`src/rtl/multicycle_control.sv`:
```
// Multicycle processor control unit: sequences FETCH/DECODE/EXEC/MEM/WB,
// decodes datapath controls from the current state and the latched opcode,
// counts retired instructions and traps memory waits that run too long.
module multicycle_control #(
  parameter int ALUOP_W     = 3,
  parameter int MEM_TIMEOUT = 15,
  parameter int CNT_W       = 16
) (
  input  logic               clk,
  input  logic               rst_n,
  input  logic               start,
  input  logic [2:0]         opcode,
  input  logic               mem_ready,
  output logic               pc_write,
  output logic               ir_write,
  output logic               branch,
  output logic               jump,
  output logic               mem_req,
  output logic               mem_we,
  output logic               mem_to_reg,
  output logic               alu_src,
  output logic               reg_write,
  output logic [ALUOP_W-1:0] alu_op,
  output logic               halt,
  output logic               busy,
  output logic               mem_error,
  output logic [2:0]         state,
  output logic [CNT_W-1:0]   instr_count
);

  typedef enum logic [2:0] {
    S_IDLE   = 3'd0,
    S_FETCH  = 3'd1,
    S_DECODE = 3'd2,
    S_EXEC   = 3'd3,
    S_MEM    = 3'd4,
    S_WB     = 3'd5,
    S_HALTED = 3'd6,
    S_ERROR  = 3'd7
  } state_t;

  typedef enum logic [2:0] {
    OP_ALU_A  = 3'b000,
    OP_ALU_I  = 3'b001,
    OP_LOAD   = 3'b010,
    OP_STORE  = 3'b011,
    OP_BRANCH = 3'b100,
    OP_JAL    = 3'b101,
    OP_JALR   = 3'b110,
    OP_HALT   = 3'b111
  } opcode_t;

  // The wait counter only ever needs to reach MEM_TIMEOUT-1 before the
  // trap fires, so it is sized for that value.
  localparam int WAIT_W = (MEM_TIMEOUT > 1) ? $clog2(MEM_TIMEOUT) : 1;
  localparam bit TIMEOUT_EN = (MEM_TIMEOUT > 0);
  localparam logic [WAIT_W-1:0] WAIT_LAST =
    WAIT_W'((MEM_TIMEOUT > 0) ? MEM_TIMEOUT - 1 : 0);

  state_t            r_state;
  opcode_t           r_op_q;
  logic [WAIT_W-1:0] r_wait;
  logic [CNT_W-1:0]  r_count;

  logic              w_waiting;
  logic              w_timeout;
  logic [2:0]        w_alu_code;
  logic              w_alu_src;

  // ALU operation code used while the instruction executes.
  function automatic logic [2:0] alu_code(input opcode_t op);
    case (op)
      OP_ALU_I:  return 3'd1;
      OP_LOAD:   return 3'd3;
      OP_STORE:  return 3'd5;
      OP_BRANCH: return 3'd6;
      OP_JALR:   return 3'd7;
      default:   return 3'd0;
    endcase
  endfunction

  // Second ALU operand comes from the immediate for these instructions.
  function automatic logic uses_imm(input opcode_t op);
    return (op == OP_ALU_I) || (op == OP_LOAD) || (op == OP_STORE) ||
           (op == OP_BRANCH) || (op == OP_JALR);
  endfunction

  assign w_alu_code = alu_code(r_op_q);
  assign w_alu_src  = uses_imm(r_op_q);
  assign w_waiting  = ((r_state == S_FETCH) || (r_state == S_MEM)) && !mem_ready;
  // A completing handshake on the last allowed cycle wins over the trap.
  assign w_timeout  = TIMEOUT_EN && w_waiting && (r_wait == WAIT_LAST);

  // State sequencing, opcode latch, memory wait counter and retire counter.
  // NOTE: every register here uses <= so all of them update from the same
  // pre-edge values; a blocking = would let later lines see new values.
  always_ff @(posedge clk or negedge rst_n) begin
    if (!rst_n) begin
      r_state <= S_IDLE;
      r_op_q  <= OP_ALU_A;
      r_wait  <= '0;
      r_count <= '0;
    end else begin
      r_wait <= w_waiting ? r_wait + 1'b1 : '0;
      if (pc_write) r_count <= r_count + 1'b1;

      case (r_state)
        S_IDLE:   if (start) r_state <= S_FETCH;
        S_FETCH: begin
          if (mem_ready)      r_state <= S_DECODE;
          else if (w_timeout) r_state <= S_ERROR;
        end
        S_DECODE: begin
          r_op_q  <= opcode_t'(opcode);
          r_state <= (opcode_t'(opcode) == OP_HALT) ? S_HALTED : S_EXEC;
        end
        S_EXEC: begin
          case (r_op_q)
            OP_BRANCH:         r_state <= S_FETCH;
            OP_LOAD, OP_STORE: r_state <= S_MEM;
            default:           r_state <= S_WB;
          endcase
        end
        S_MEM: begin
          if (mem_ready)      r_state <= (r_op_q == OP_STORE) ? S_FETCH : S_WB;
          else if (w_timeout) r_state <= S_ERROR;
        end
        S_WB:     r_state <= S_FETCH;
        default:  r_state <= r_state;  // HALTED and ERROR leave only via reset
      endcase
    end
  end

  // Datapath controls decoded from state and latched opcode; the two
  // handshake-completion strobes follow mem_ready in the same cycle.
  // NOTE: every output gets a default first so no path can infer a latch.
  always_comb begin
    pc_write   = 1'b0;
    ir_write   = 1'b0;
    branch     = 1'b0;
    jump       = 1'b0;
    mem_req    = 1'b0;
    mem_we     = 1'b0;
    mem_to_reg = 1'b0;
    alu_src    = 1'b0;
    reg_write  = 1'b0;
    alu_op     = '0;
    halt       = 1'b0;
    mem_error  = 1'b0;
    case (r_state)
      S_FETCH: begin
        mem_req  = 1'b1;
        ir_write = mem_ready;
      end
      S_EXEC: begin
        alu_op  = ALUOP_W'(w_alu_code);
        alu_src = w_alu_src;
        if (r_op_q == OP_BRANCH) begin
          branch   = 1'b1;
          pc_write = 1'b1;
        end
        jump = (r_op_q == OP_JAL);
      end
      S_MEM: begin
        mem_req  = 1'b1;
        mem_we   = (r_op_q == OP_STORE);
        alu_op   = ALUOP_W'(w_alu_code);
        alu_src  = w_alu_src;
        pc_write = (r_op_q == OP_STORE) && mem_ready;
      end
      S_WB: begin
        reg_write  = 1'b1;
        pc_write   = 1'b1;
        mem_to_reg = (r_op_q == OP_LOAD);
        jump       = (r_op_q == OP_JAL);
      end
      S_HALTED: halt = 1'b1;
      S_ERROR: begin
        halt      = 1'b1;
        mem_error = 1'b1;
      end
      default: ;
    endcase
  end

  assign busy        = (r_state != S_IDLE) && (r_state != S_HALTED) && (r_state != S_ERROR);
  assign state       = r_state;
  assign instr_count = r_count;

endmodule

```
`config.mk`:
```
export PLATFORM = asap7
export DESIGN_NAME = multicycle_control
export DESIGN_NICKNAME = d
export VERILOG_FILES = /design/src/rtl/multicycle_control.sv
export SDC_FILE = /design/constraint.sdc
export NUM_CORES = 1
export LEC_CHECK = 0
export ABC_AREA = 1
export BUFFER_PORTS_ARGS = -buffer_cell BUFx3_ASAP7_75t_R
export CORE_MARGIN = 1.2
export CORE_UTILIZATION = 37
export CORNER = TC
export CTS_CLUSTER_SIZE = 40
export DETAILED_ROUTE_END_ITERATION = 10
export GPL_TIMING_DRIVEN = 0
export PLACE_DENSITY_LB_ADDON = 0.3
export SLEW_MARGIN = 15
export SYNTH_ARGS = -nofsm -noshare
export SYNTH_HDL_FRONTEND = slang
export SYNTH_SLANG_ARGS = --single-unit
```
`constraint.sdc`:
```
# times in ps, capacitances in fF
create_clock -name clk -period 270 [get_ports clk]
set_clock_uncertainty 10 [all_clocks]
set_input_delay 27 -clock clk [delete_from_list [all_inputs] [get_ports clk]]
set_output_delay 27 -clock clk [all_outputs]
set_load 3 [all_outputs]
```
==> summary.md, run 1 <==
The final reports fail on negative setup slack. For the number of H-tree branching levels, the log shows 1. The run gives 33.0 sq um as the standard cell area after detailed placement.

The clock transition at the registers of the reported paths was 50 ps; the overall global routing resource usage was 5.42%. The remaining number of nets flagged by the antenna check after routing was 0; the maximum vdd drop was 4250 uV. Worst min-delay path category: primary input to asynchronous set/reset pin. The sum of M3 wire segment lengths after detailed routing is 257 um, and the area growth from synthesis to layout is 45.2%.

The number of nets in the layout is 315. The run finished, with violations left. The tools report the total of endpoints with negative setup slack in the final report as 29. The leakage power was 0.0362 uW; the half-perimeter wire length after detailed placement was 384 um. The adder and majority gate portion of the synthesized area was 0%; the via total after detailed routing was 2,022.

The tools report the number of max-slew violations in the final report as 0. After synthesis, the largest family of logic cells by area is simple AND/OR/NAND/NOR gates. The number of antenna diodes is 0, and the pin count of the biggest net entering global routing is 27. The power density over the cells was 19,700 nW/um^2.

Final count of hold timing violations: 0. The first detailed-routing pass ran for 2 iterations. The count of buffers from port buffering came out at 40. The synthesized instance count was 198; the number of global-route vias before repair was 1,974. The startpoint of the worst setup timing path was state[0].

The mapped netlist covers 26.6 sq um. The root buffer cell chosen for the clock tree is BUFx2. The worst setup path is of the flip-flop to output pin kind. The ratio of cells with drive above 1 in the final layout is 43.3%, and the area of the die is 118 sq um. For the fmax, the log shows 3160 MHz. The startpoint kind of the worst setup timing path was a flip-flop.

Final setup slack of the worst path: -46.9 ps. The parity-gate share of the synthesized area counting xor and xnor cells was 6.74%. After synthesis, the cell types taking the most area are DFFASRHQNx1, NOR2x1, AND3x1.

The logs give 41 for the count of pins on the block boundary and 212 um for the total routed wire length on the M2 layer. The horizontal die dimension was 10.9 um. The tools report the area of the placeable core as 68.2 sq um. At the placement stage, the worst setup path has a slack of -36.2 ps. Across the whole layout, storage elements account for 9.86 sq um. The logs give 38.6 sq um for the final standard cell area without fillers and 0 for the count of maximum capacitance violations.

The signal arrival time at the worst endpoint came out at 280 ps. Row generation in the floorplan step produced 30 rows. After layout, the worst path uses 117% of the clock period. The worst setup path is captured at an output pin. The first global-routing pass estimated 861 um of wire.

For the length of routed M4 wiring, the log shows 28 um. The area of combinational cells with multiple inputs was 14.9 sq um. The final routed wirelength across all metal layers was 521 um. The most common cell in the synthesized netlist was INVx1. Reg-to-reg critical path startpoint: state[2].

Measured against its own limit, the worst slew margin works out to 64.6%. Of the post-synthesis cell area, the dominant cell type holds 37.0%. Once the floorplan was initialized, standard cells occupied 39.0% of the core. The synthesized design contains 26 register bits. The pin slew with the least headroom to its limit is 113 ps, and the vias per cell is 5.51. The biggest area contributor in the post-synthesis netlist is DFFASRHQNx1.

In the synthesized netlist the dominant register cell turns out to be DFFASRHQNx1. The die height works out to 10.9 um. In this run the deepest clock path goes through 2 buffers. After filler insertion, the fill cell instance count of the layout stands at 387. Counting flops with an async set or reset pin after synthesis yields a share of 100%. Minimum clock period: 317 ps.

The count of distinct cell types in the synthesized netlist is 31, and the simple-gate share of the synthesized area is 32.9%. The detailed router finished its first iteration with 52 violations. Sorting the synthesized cells by how often they occur yields INVx1, DFFASRHQNx1, NOR2x1, AND3x1, NAND2x1. A synthesized cell averages 0.134 sq um. The synthesized-area fraction occupied by ao, oa, aoi and oai cells was 13.8%.

The number of sinks handled by clock tree synthesis is 26. TritonCTS built the clock tree. For the proportion of synthesized chip area in sequential cells, the log shows 37.0%.

In this run the worst path has a maximum fanout of 6. Setup repair after global routing could not meet its margin everywhere. Routability-driven placement finished with a final weighted congestion of 0.545. The logs give 0 for the DRC violations left and 1 for the count of yosys warnings during synthesis.

For the clock buffer count from CTS, the log shows 3. For the remaining global-route overflow, the log shows 0. Data on the critical path is required at its endpoint by 233 ps. At the later pin of the worst-skew pair, clock insertion delay measures 53 ps.

The average wire per standard cell was 1.42 um.
==> cell usage in the layout, fill, tap and decap left out, drive strengths merged <==
master | synthesis | final
XOR2 | 10 | 10
NAND3 | 6 | 6
NOR3 | 5 | 5
BUF | 3 | 86
AO22 | 1 | 1
OR3 | 2 | 2
OAI21 | 7 | 7
INV | 39 | 40
OA211 | 1 | 1
AND2 | 5 | 5
NOR2 | 26 | 26
TIEHI | 1 | 26
XNOR2 | 1 | 1
OA21 | 4 | 4
AOI21 | 12 | 12
DFFASRHQN | 26 | 26
AO21 | 9 | 9
NAND2 | 20 | 20
AND3 | 17 | 17
OR2 | 1 | 1
OR4 | 2 | 2
==> path summary, 6_finish.rpt <==
kind / end / slack, ps / depth (start not counted)
worst max-delay path: alu_src / -47 / 8
worst min-delay path: instr_count[12] / 2 / 3
worst max register to register: instr_count[11] / -46 / 10
worst min register to register: instr_count[14] / 46 / 1
max in group asynchronous: r_op_q[2] / 215 / 3
min in group clk: r_op_q[2] / 6 / 4
==> critical path: stages, from the launching register on <==
cell and delay [ps]:
DFFASRHQNx1 70, BUFx6f 26, AND2x4 24, NAND2x2 17, AND2x4 23, INVx4 7
OA21x2 17, AO21x1 22, BUFx3 21
==> layout make-up <==
class | count | area share (%)
buffer | 2 | 0.982
clock buffer | 3 | 0.566
clock inverter | 1 | 0.189
inverter | 39 | 5.51
multi-input combinational | 129 | 38.5
sequential | 26 | 25.5
tap | 60 | 4.53
tie | 26 | 2.94
timing repair buffer | 81 | 21.3
==> sequential cells by signal, indices dropped and copies added, names as in the netlist <==
signal and cells:
instr_count 16, r_wait 4, r_op_q 3, state 3
==> cell families (layout without fill, tap and decap cells) <==
kind of cell	after synthesis	in the layout
flip-flops	26	26
other	1	26
AO/OA/AOI/OAI	34	34
AND/OR/NAND/NOR	84	84
buffers and inverters	42	126
XOR/XNOR	11	11
==> per-stage QoR <==
step	TNS, ps	std cells	hold WS (ps)	total power, uW	util, %
after CTS	-659	360	2.85	730	55.0
after global routing	-974	367	2.83	790	56.6
after detailed placement	-345	323	28.7	572	48.3
after global placement	-314	323	29.0	570	48.3
final	-651	367	1.78	760	56.6
after floorplan	-61.8	223	-4.16	479	-
==> routing by layer <==
metal  vias up  GRT usage (%)  part of all wire (%)
M2        1108           11.5                    41
M3          80           11.2                    49
M5           0           2.03                   4.4
M7           -              0                     0
M1         808              -                     -
M6           0              0                     0
M4          26           1.43                   5.4
==> power breakdown <==
group | total, uW | switching (uW) | leakage, uW | internal (uW)
registers | 163 | 24.8 | 0.00445 | 138
logic | 547 | 277 | 0.0314 | 270
clock network | 50.1 | 36.9 | 0.000281 | 13.2
==> timing repair <==
| item | CTS | global route |
|---|---|---|
| pin swaps | 15 | 6 |
| gates cloned | 0 | 0 |
| endpoints found under the setup margin | 31 | 31 |
| gates resized for setup | 37 | 20 |
| hold buffers | 8 | 0 |
| setup buffers | 26 | 11 |
| hold endpoints to repair | 31 | 0 |
Power figures use the tool's default switching activity.
==> run 2, diff against run 1 <==
--- a/constraint.sdc
+++ b/constraint.sdc
@@ -5,2 +5,2 @@
 set_output_delay 27 -clock clk [all_outputs]
-set_load 3 [all_outputs]
+set_load 5 [all_outputs]
==> summary.md, run 2 (synthesized netlist as in run 1, its figures left out) <==
The run gives -768 ps as the post-route setup TNS. Together, buffers and inverters on the worst path number 4. The detailed router finished its first iteration with 22 violations. Setup repair after global routing could not meet its margin everywhere. The cell sitting at the root of the clock tree is a BUFx2. For this design the static power due to leakage is 0.0377 uW.

Cell family contributing the most delay on the critical path: buffers and inverters. For this run, design rule violations remaining after detail routing come to 0. The flow ran to the end, but the final reports show violations. The post-route netlist has 46.8% of its cells at a drive strength greater than 1. The die is 10.9 um tall.

Dividing the final minimum period by the clock period gives 120%. The number of max-slew violations in the final report came out at 0. The critical-path cell with the highest stage delay is DFFASRHQNx1. The logs give 4 for the first-pass iteration count of the detailed router and 62.9% for the worst max-slew margin expressed relative to the limit. Signal arrival time at the worst endpoint: 288 ps. The tools report the remaining global-route overflow as 0. The pin slew with the least headroom to its limit came out at 119 ps. The final setup slack of the worst path is -55.2 ps, and the count of pins on the block boundary is 41.

The count of buffers from port buffering was 40; the remaining number of nets flagged by the antenna check after routing was 0. For the overall global routing resource usage, the log shows 5.33%. The floorplan step set the die width to 10.9 um. Power spread over the standard cell area amounts to 20,100 nW/um^2.

Number of global-route vias before repair: 1,908. The number of clock buffers added by TritonCTS is 3. For this design, the sink count on the clock tree is 26. The nature of the critical path endpoint was an output pin.

The wire-length estimate of the detail-placed layout is 381 um. The final reports fail on negative setup slack. STA puts the critical path data required time at 233 ps.

In the layout the commonest cells are BUFx3, INVx1, DFFASRHQNx1, TIEHIx1, BUFx6f. Number of H-tree branching levels: 1. The run gives 2 as the maximum buffer depth of the clock tree. Dividing the detail-routed via count by the number of cells gives 5.48. The register with the most flip-flops in the layout has 16 of them. Max-cap violations in this run came to 0. Dividing the detail-routed wire length by the instance count gives 1.44 um. The first global-routing pass estimated 858 um of wire. 0 antenna diodes ended up in the layout. Fmax: 3070 MHz. For this block, the via count after detailed routing is 2,061.

The area of the placeable core is 68.2 sq um. Traced cell by cell, the critical path runs through BUFx12 -> INVx11 -> NOR2x2 -> NAND2x2 -> AND2x2 -> INVx2 -> OA21x2 -> AO21x2 -> BUFx6f. The run gives 39.0% as the initial core utilization. The number of rows created at floorplan came out at 30. The critical path is of the flip-flop to output pin type.

For the final count of hold timing violations, the log shows 0. The worst min-delay path category is primary input to asynchronous set/reset pin. From synthesis to final layout, the design area changed by 49.6%. After layout, the minimum clock period comes to 325 ps.

The number of nets in the layout is 324. The run gives 31 as the total of endpoints with negative setup slack in the final report. Entering global routing, the biggest net connects 27 pins.

The area of the die is 118 sq um. TritonCTS built the clock tree. The final layout contains routed wiring with a total length of 541 um.

The run gives 2.70 ps as the worst hold margin. For the maximum vdd drop, the log shows 4850 uV. The library cell used most frequently in the layout, excluding fill and tap cells, is BUFx3. The final estimated routing congestion in global placement is 0.531, and the cell depth of the worst setup path is 9.

After clock tree synthesis, the clock-pin slew on the worst setup and hold paths is 47 ps. The clock latency at the later pin of the worst-skew pair is 52 ps. The worst setup path is launched from a flip-flop. Measured in cells, the most critical reg-to-reg path has a length of 9. The largest stage delay on the critical path is 69 ps, and the top fanout value on the critical path is 4.
[run 2: through the flow]
stage / util [%] / instances / cell area [sq um] / worst slack, ps / total power (uW)
finish: 58.3 / 376 / 39.8 / -55.2 / 801
global route: 58.3 / 376 / 39.8 / -63.4 / 830
CTS: 53.9 / 357 / 36.8 / -55.5 / 744
detailed placement: 48.3 / 323 / 33.0 / -37.6 / 605
global placement: 48.3 / 323 / 33.0 / -36.2 / 603
floorplan: - / 223 / 27.7 / -16.4 / 512
[run 2: final timing paths]
path,slack (ps),to,from
max,-55,alu_src,state[2]
min,3,r_op_q[2],rst_n
max reg2reg,-43,instr_count[9],state[2]
min reg2reg,46,instr_count[2],instr_count[2]
max in group asynchronous,214,instr_count[9],rst_n
min in group clk,5,r_op_q[2],opcode[2]
[run 2: cell type report]
cell class	instances	area, sq um
fillers	374	28.4
clock inverters	1	0.0729
inverters	39	2.08
multi-input cells	129	15.2
flip-flops and latches	26	9.86
clock buffers	3	0.219
tie cells	26	1.14
well taps	60	1.75
plain buffers	2	0.379
repair buffers	90	9.07
[run 2: report_power, final]
group | leakage, uW | switching, uW | internal [uW]
Combinational | 0.0330 | 314 | 278
Clock | 0.000281 | 36.3 | 13.2
Sequential | 0.00445 | 21.9 | 138
[run 2: what timing repair did]
| action | 4_1_cts | 5_1_grt |
|---|---|---|
| hold buffers | 8 | 0 |
| gates cloned | 0 | 0 |
| endpoints found under the hold margin | 31 | 0 |
| pin swaps | 7 | 13 |
| gates resized for setup | 29 | 24 |
| endpoints found under the setup margin | 30 | 36 |
| setup buffers | 23 | 21 |
[run 2: worst register-to-register path: stages, from the launching register on]
cell         delay, ps
DFFASRHQNx1         69
BUFx12              32
BUFx3               26
OR3x1               36
OAI21x1             15
BUFx3               24
OAI21x1             11
BUFx6f              25
BUFx3               21
XOR2x2              31
[run 2: routing by layer]
layer | GRT usage, % | routed length, um
M4 | 1.60 | 44
M6 | 0 | 0
M7 | 0 | 0
M3 | 10.1 | 270
M2 | 12.7 | 210
M5 | 1.51 | 16
==> run 3, diff against run 2 <==
ABC_AREA = not set   (was 1)
PLACE_DENSITY_LB_ADDON = not set   (was 0.3)
==> summary.md, run 3 <==
The flow ran to the end, but the final reports show violations. The checks that failed: negative setup slack. For the initial core utilization, the log shows 39.0%.

Startpoint kind of the worst setup timing path: a flip-flop. The most used flip-flop cell after synthesis is DFFASRHQNx1. The pin count of the biggest net entering global routing was 27. The die covers 106 sq um.

The largest stage delay on the critical path was 88 ps; the synthesized instance count was 164. In the post-synthesis netlist, the biggest area contributors are DFFASRHQNx1, OR3x1, XNOR2x1. The worst path uses 118% of the clock period. The run gives 34.3 sq um as the final standard cell area without fillers. Summed over all nets, the switching power comes to 342 uW.

Across every metal layer, demand over resource in global routing totals 5.91%. After floorplanning, the core was divided into 28 placement rows. The maximum buffer depth of the clock tree came out at 2.

For this run, design rule violations remaining after detail routing come to 0. The maximum vdd drop was 4480 uV; the ratio of cells with drive above 1 in the final layout was 47.5%. The final setup slack of the worst path is -47.4 ps.

Part of the power in combinational logic: 74.7%. The layout has 366 filler cells. After synthesis, the most frequently instantiated cells are DFFASRHQNx1, INVx1, OR3x1, AND2x2. The routed layout has 1,821 vias. The logs give 0 for the number of max-slew violations in the final report and 26 for the detailed router's first-iteration violation count. From synthesis to final layout, the design area changed by 48.8%. The number of H-tree branching levels was 1. The worst register-to-register path ends at instr_count[4]. Cell internal power was estimated by the tool at 447 uW. The run gives 0.525 as the final estimated routing congestion in global placement. Counting flops and latches in the post-synthesis netlist gives 26.

The signal on the critical path passes through BUFx3 -> AND2x4 -> AO21x1 -> OA211x2 -> BUFx6f. For this design the static power due to leakage is 0.0313 uW. At the end of the flow, the number of nets in the layout was 274. Prior to clock tree synthesis, the placed netlist has a worst setup slack of -60.3 ps. For this block, the routed nets add up to 501 um of wire. Final count of hold timing violations: 0.

The number of cells traversed by the worst register-to-register path is 8. The tools report the clock latency at the later pin of the worst-skew pair as 49 ps. The power density over the cells is 23,000 nW/um^2. For the post-placement cell count, the log shows 285. The number of buffers and inverters on the critical path is 2.

In this run switching power makes up 43.3% of total power. Cell accounting for the most synthesized area: DFFASRHQNx1. The tools report the count of distinct cell types in the synthesized netlist as 30. The first global-routing pass estimated 845 um of wire. At the worst endpoint, the arrival time is 280 ps. Static timing analysis puts the maximum clock frequency at 3150 MHz. At the worst endpoint, the required time is 233 ps.

Average wire per standard cell: 1.56 um. The minimum clock period was 317 ps; the half-perimeter wire length after detailed placement was 352 um. Root buffer cell: BUFx2.

The count of yosys warnings during synthesis is 1, and the total routed wire length on the M2 layer is 177 um. The number of global-route vias before repair came out at 1,832. TritonCTS created 3 clock buffers. Max-cap violations in this run came to 0. The tree built by TritonCTS fans out to 26 sinks. The clock share of power was 5.6%.

After clock tree synthesis, the clock-pin slew on the worst setup and hold paths is 41 ps. The cell family contributing the most delay on the critical path was flip-flops. For the standard cell area after detailed placement, the log shows 29.3 sq um. The reg-to-reg critical path startpoint was state[2].

The fraction of synthesized cell area taken by the top area cell type works out to 42.7%. The die height was 10.3 um. STA classifies the critical path endpoint as an output pin. After the flow finishes, the layout carries non-filler instances totaling 321.

The worst register-to-register path has a setup slack of -44 ps. For the pin with the worst max-slew slack, the measured transition is 120 ps. The count of buffers from port buffering was 40.

After synthesis the cells add up to 23.1 sq um. The die is 10.3 um wide. The vias per cell was 5.67; the worst max-slew margin expressed relative to the limit was 62.4%. Setup repair after global routing could not meet its margin everywhere. The register with the most flip-flops in the layout has 16 of them. For this design, the slowest cell found on the critical path is DFFASRHQNx1. 0 antenna diodes ended up in the layout. The logs give 266 um for the sum of M3 wire segment lengths after detailed routing and -1013 ps for the post-route setup TNS.

In the detailed route, the total length drawn on M4 is 43 um. The most common cell after layout, fill and taps aside was BUFx3. Counting flops with an async set or reset pin after synthesis yields a share of 100%. Setup violations remaining at the end of the flow were counted as 35. Global routing finished with a remaining overflow of 0. In the layout the commonest cells are BUFx3, DFFASRHQNx1, TIEHIx1, INVx1, BUFx6f.

TritonCTS built the clock tree. The synthesized area divided by synthesized cell count works out to 0.141 sq um. The critical path is of the flip-flop to output pin type.

The share of the Yosys chip area taken by registers is 42.7%. The sequential share of power is 19.8%, and the first-pass iteration count of the detailed router is 3. The critical path endpoint is alu_op[1]. The core region is 59.2 sq um. The cell depth of the worst setup path works out to 5. Of all nets on the critical path, the largest fanout is 4. 41 I/O pins were placed. Once detail routing completed, the nets flagged for antenna violations numbered 0.

The tightest min-delay check is of the primary input to asynchronous set/reset pin type. In this run the worst setup path begins at state[1].
[run 3: cell count changes after synthesis, moves of 9 or more]
cell | before | now
NOR2x1 | 20 | 2
NAND2x1 | 17 | 1
OR3x1 | 2 | 16
AOI21x1 | 12 | 2
AND2x2 | 4 | 13
[run 3: layer usage]
layer	track usage (%)	share of wire [%]	vias to the layer above
M6	0	0	0
M1	-	-	711
M7	0	0	-
M5	1.97	2.6	0
M2	12.0	35	1003
M4	1.82	8.6	18
M3	12.7	53	89
[run 3: kinds of logic after synthesis]
family                    Yosys count  synth area share [%]
DFF                                26                  42.7
buffers and inverters              36                  8.34
other                               1                 0.190
and+or+nand+nor                    60                  25.3
AOI/OAI and AO/OA                  24                  11.1
xor gates and xnor gates           17                  12.3
[run 3: timing repair]
action                                  CTS  global route
hold buffers                              5             0
gates cloned                              0             1
endpoints found under the hold margin    29             0
resized for setup                        32            22
pin swaps                                19            11
endpoints found under the setup margin   34            34
setup buffers                            22             6
[run 3: power by group through the flow]
stage	sequential (uW)	clock, uW	combinational (uW)
floorplan	164	0	310
global placement	170	0	407
detailed placement	171	0	408
CTS	156	44.6	517
global route	159	48.6	613
finish	156	44.0	589
[run 3: per-stage QoR]
stage	utilization, %	total power (uW)	hold WS (ps)
6_report	58.0	789	5.65
5_1_grt	58.0	820	5.98
4_1_cts	55.2	718	7.94
3_5_place_dp	49.6	579	28.9
3_3_place_gp	49.6	577	29.0
2_1_floorplan	-	474	-4.16
[run 3: worst min path at each step]
stage | start | to
after floorplan | rst_n | instr_count[0]
final | rst_n | r_wait[0]
after global placement | rst_n | r_wait[0]
after global routing | mem_ready | state[1]
after detailed placement | rst_n | r_wait[0]
after CTS | mem_ready | state[1]
[run 3: worst register-to-register path: cells and delay by family (launching register included)]
family	cells	stage delay [ps]
buf+inv	4	92
xor+xnor	1	14
flops	1	86
simple gates	2	73
compound gates	1	21
[run 3: layout make-up]
cell class / count / area [sq um] / area share, %
Buffer: 6 / 0.685 / 2.00
Clock buffer: 3 / 0.219 / 0.637
Inverter: 29 / 1.41 / 4.12
Multi-Input combinational cell: 101 / 11.7 / 34.2
Sequential cell: 26 / 9.86 / 28.7
Tap cell: 56 / 1.63 / 4.76
Tie cell: 26 / 1.14 / 3.31
Timing Repair Buffer: 74 / 7.64 / 22.3
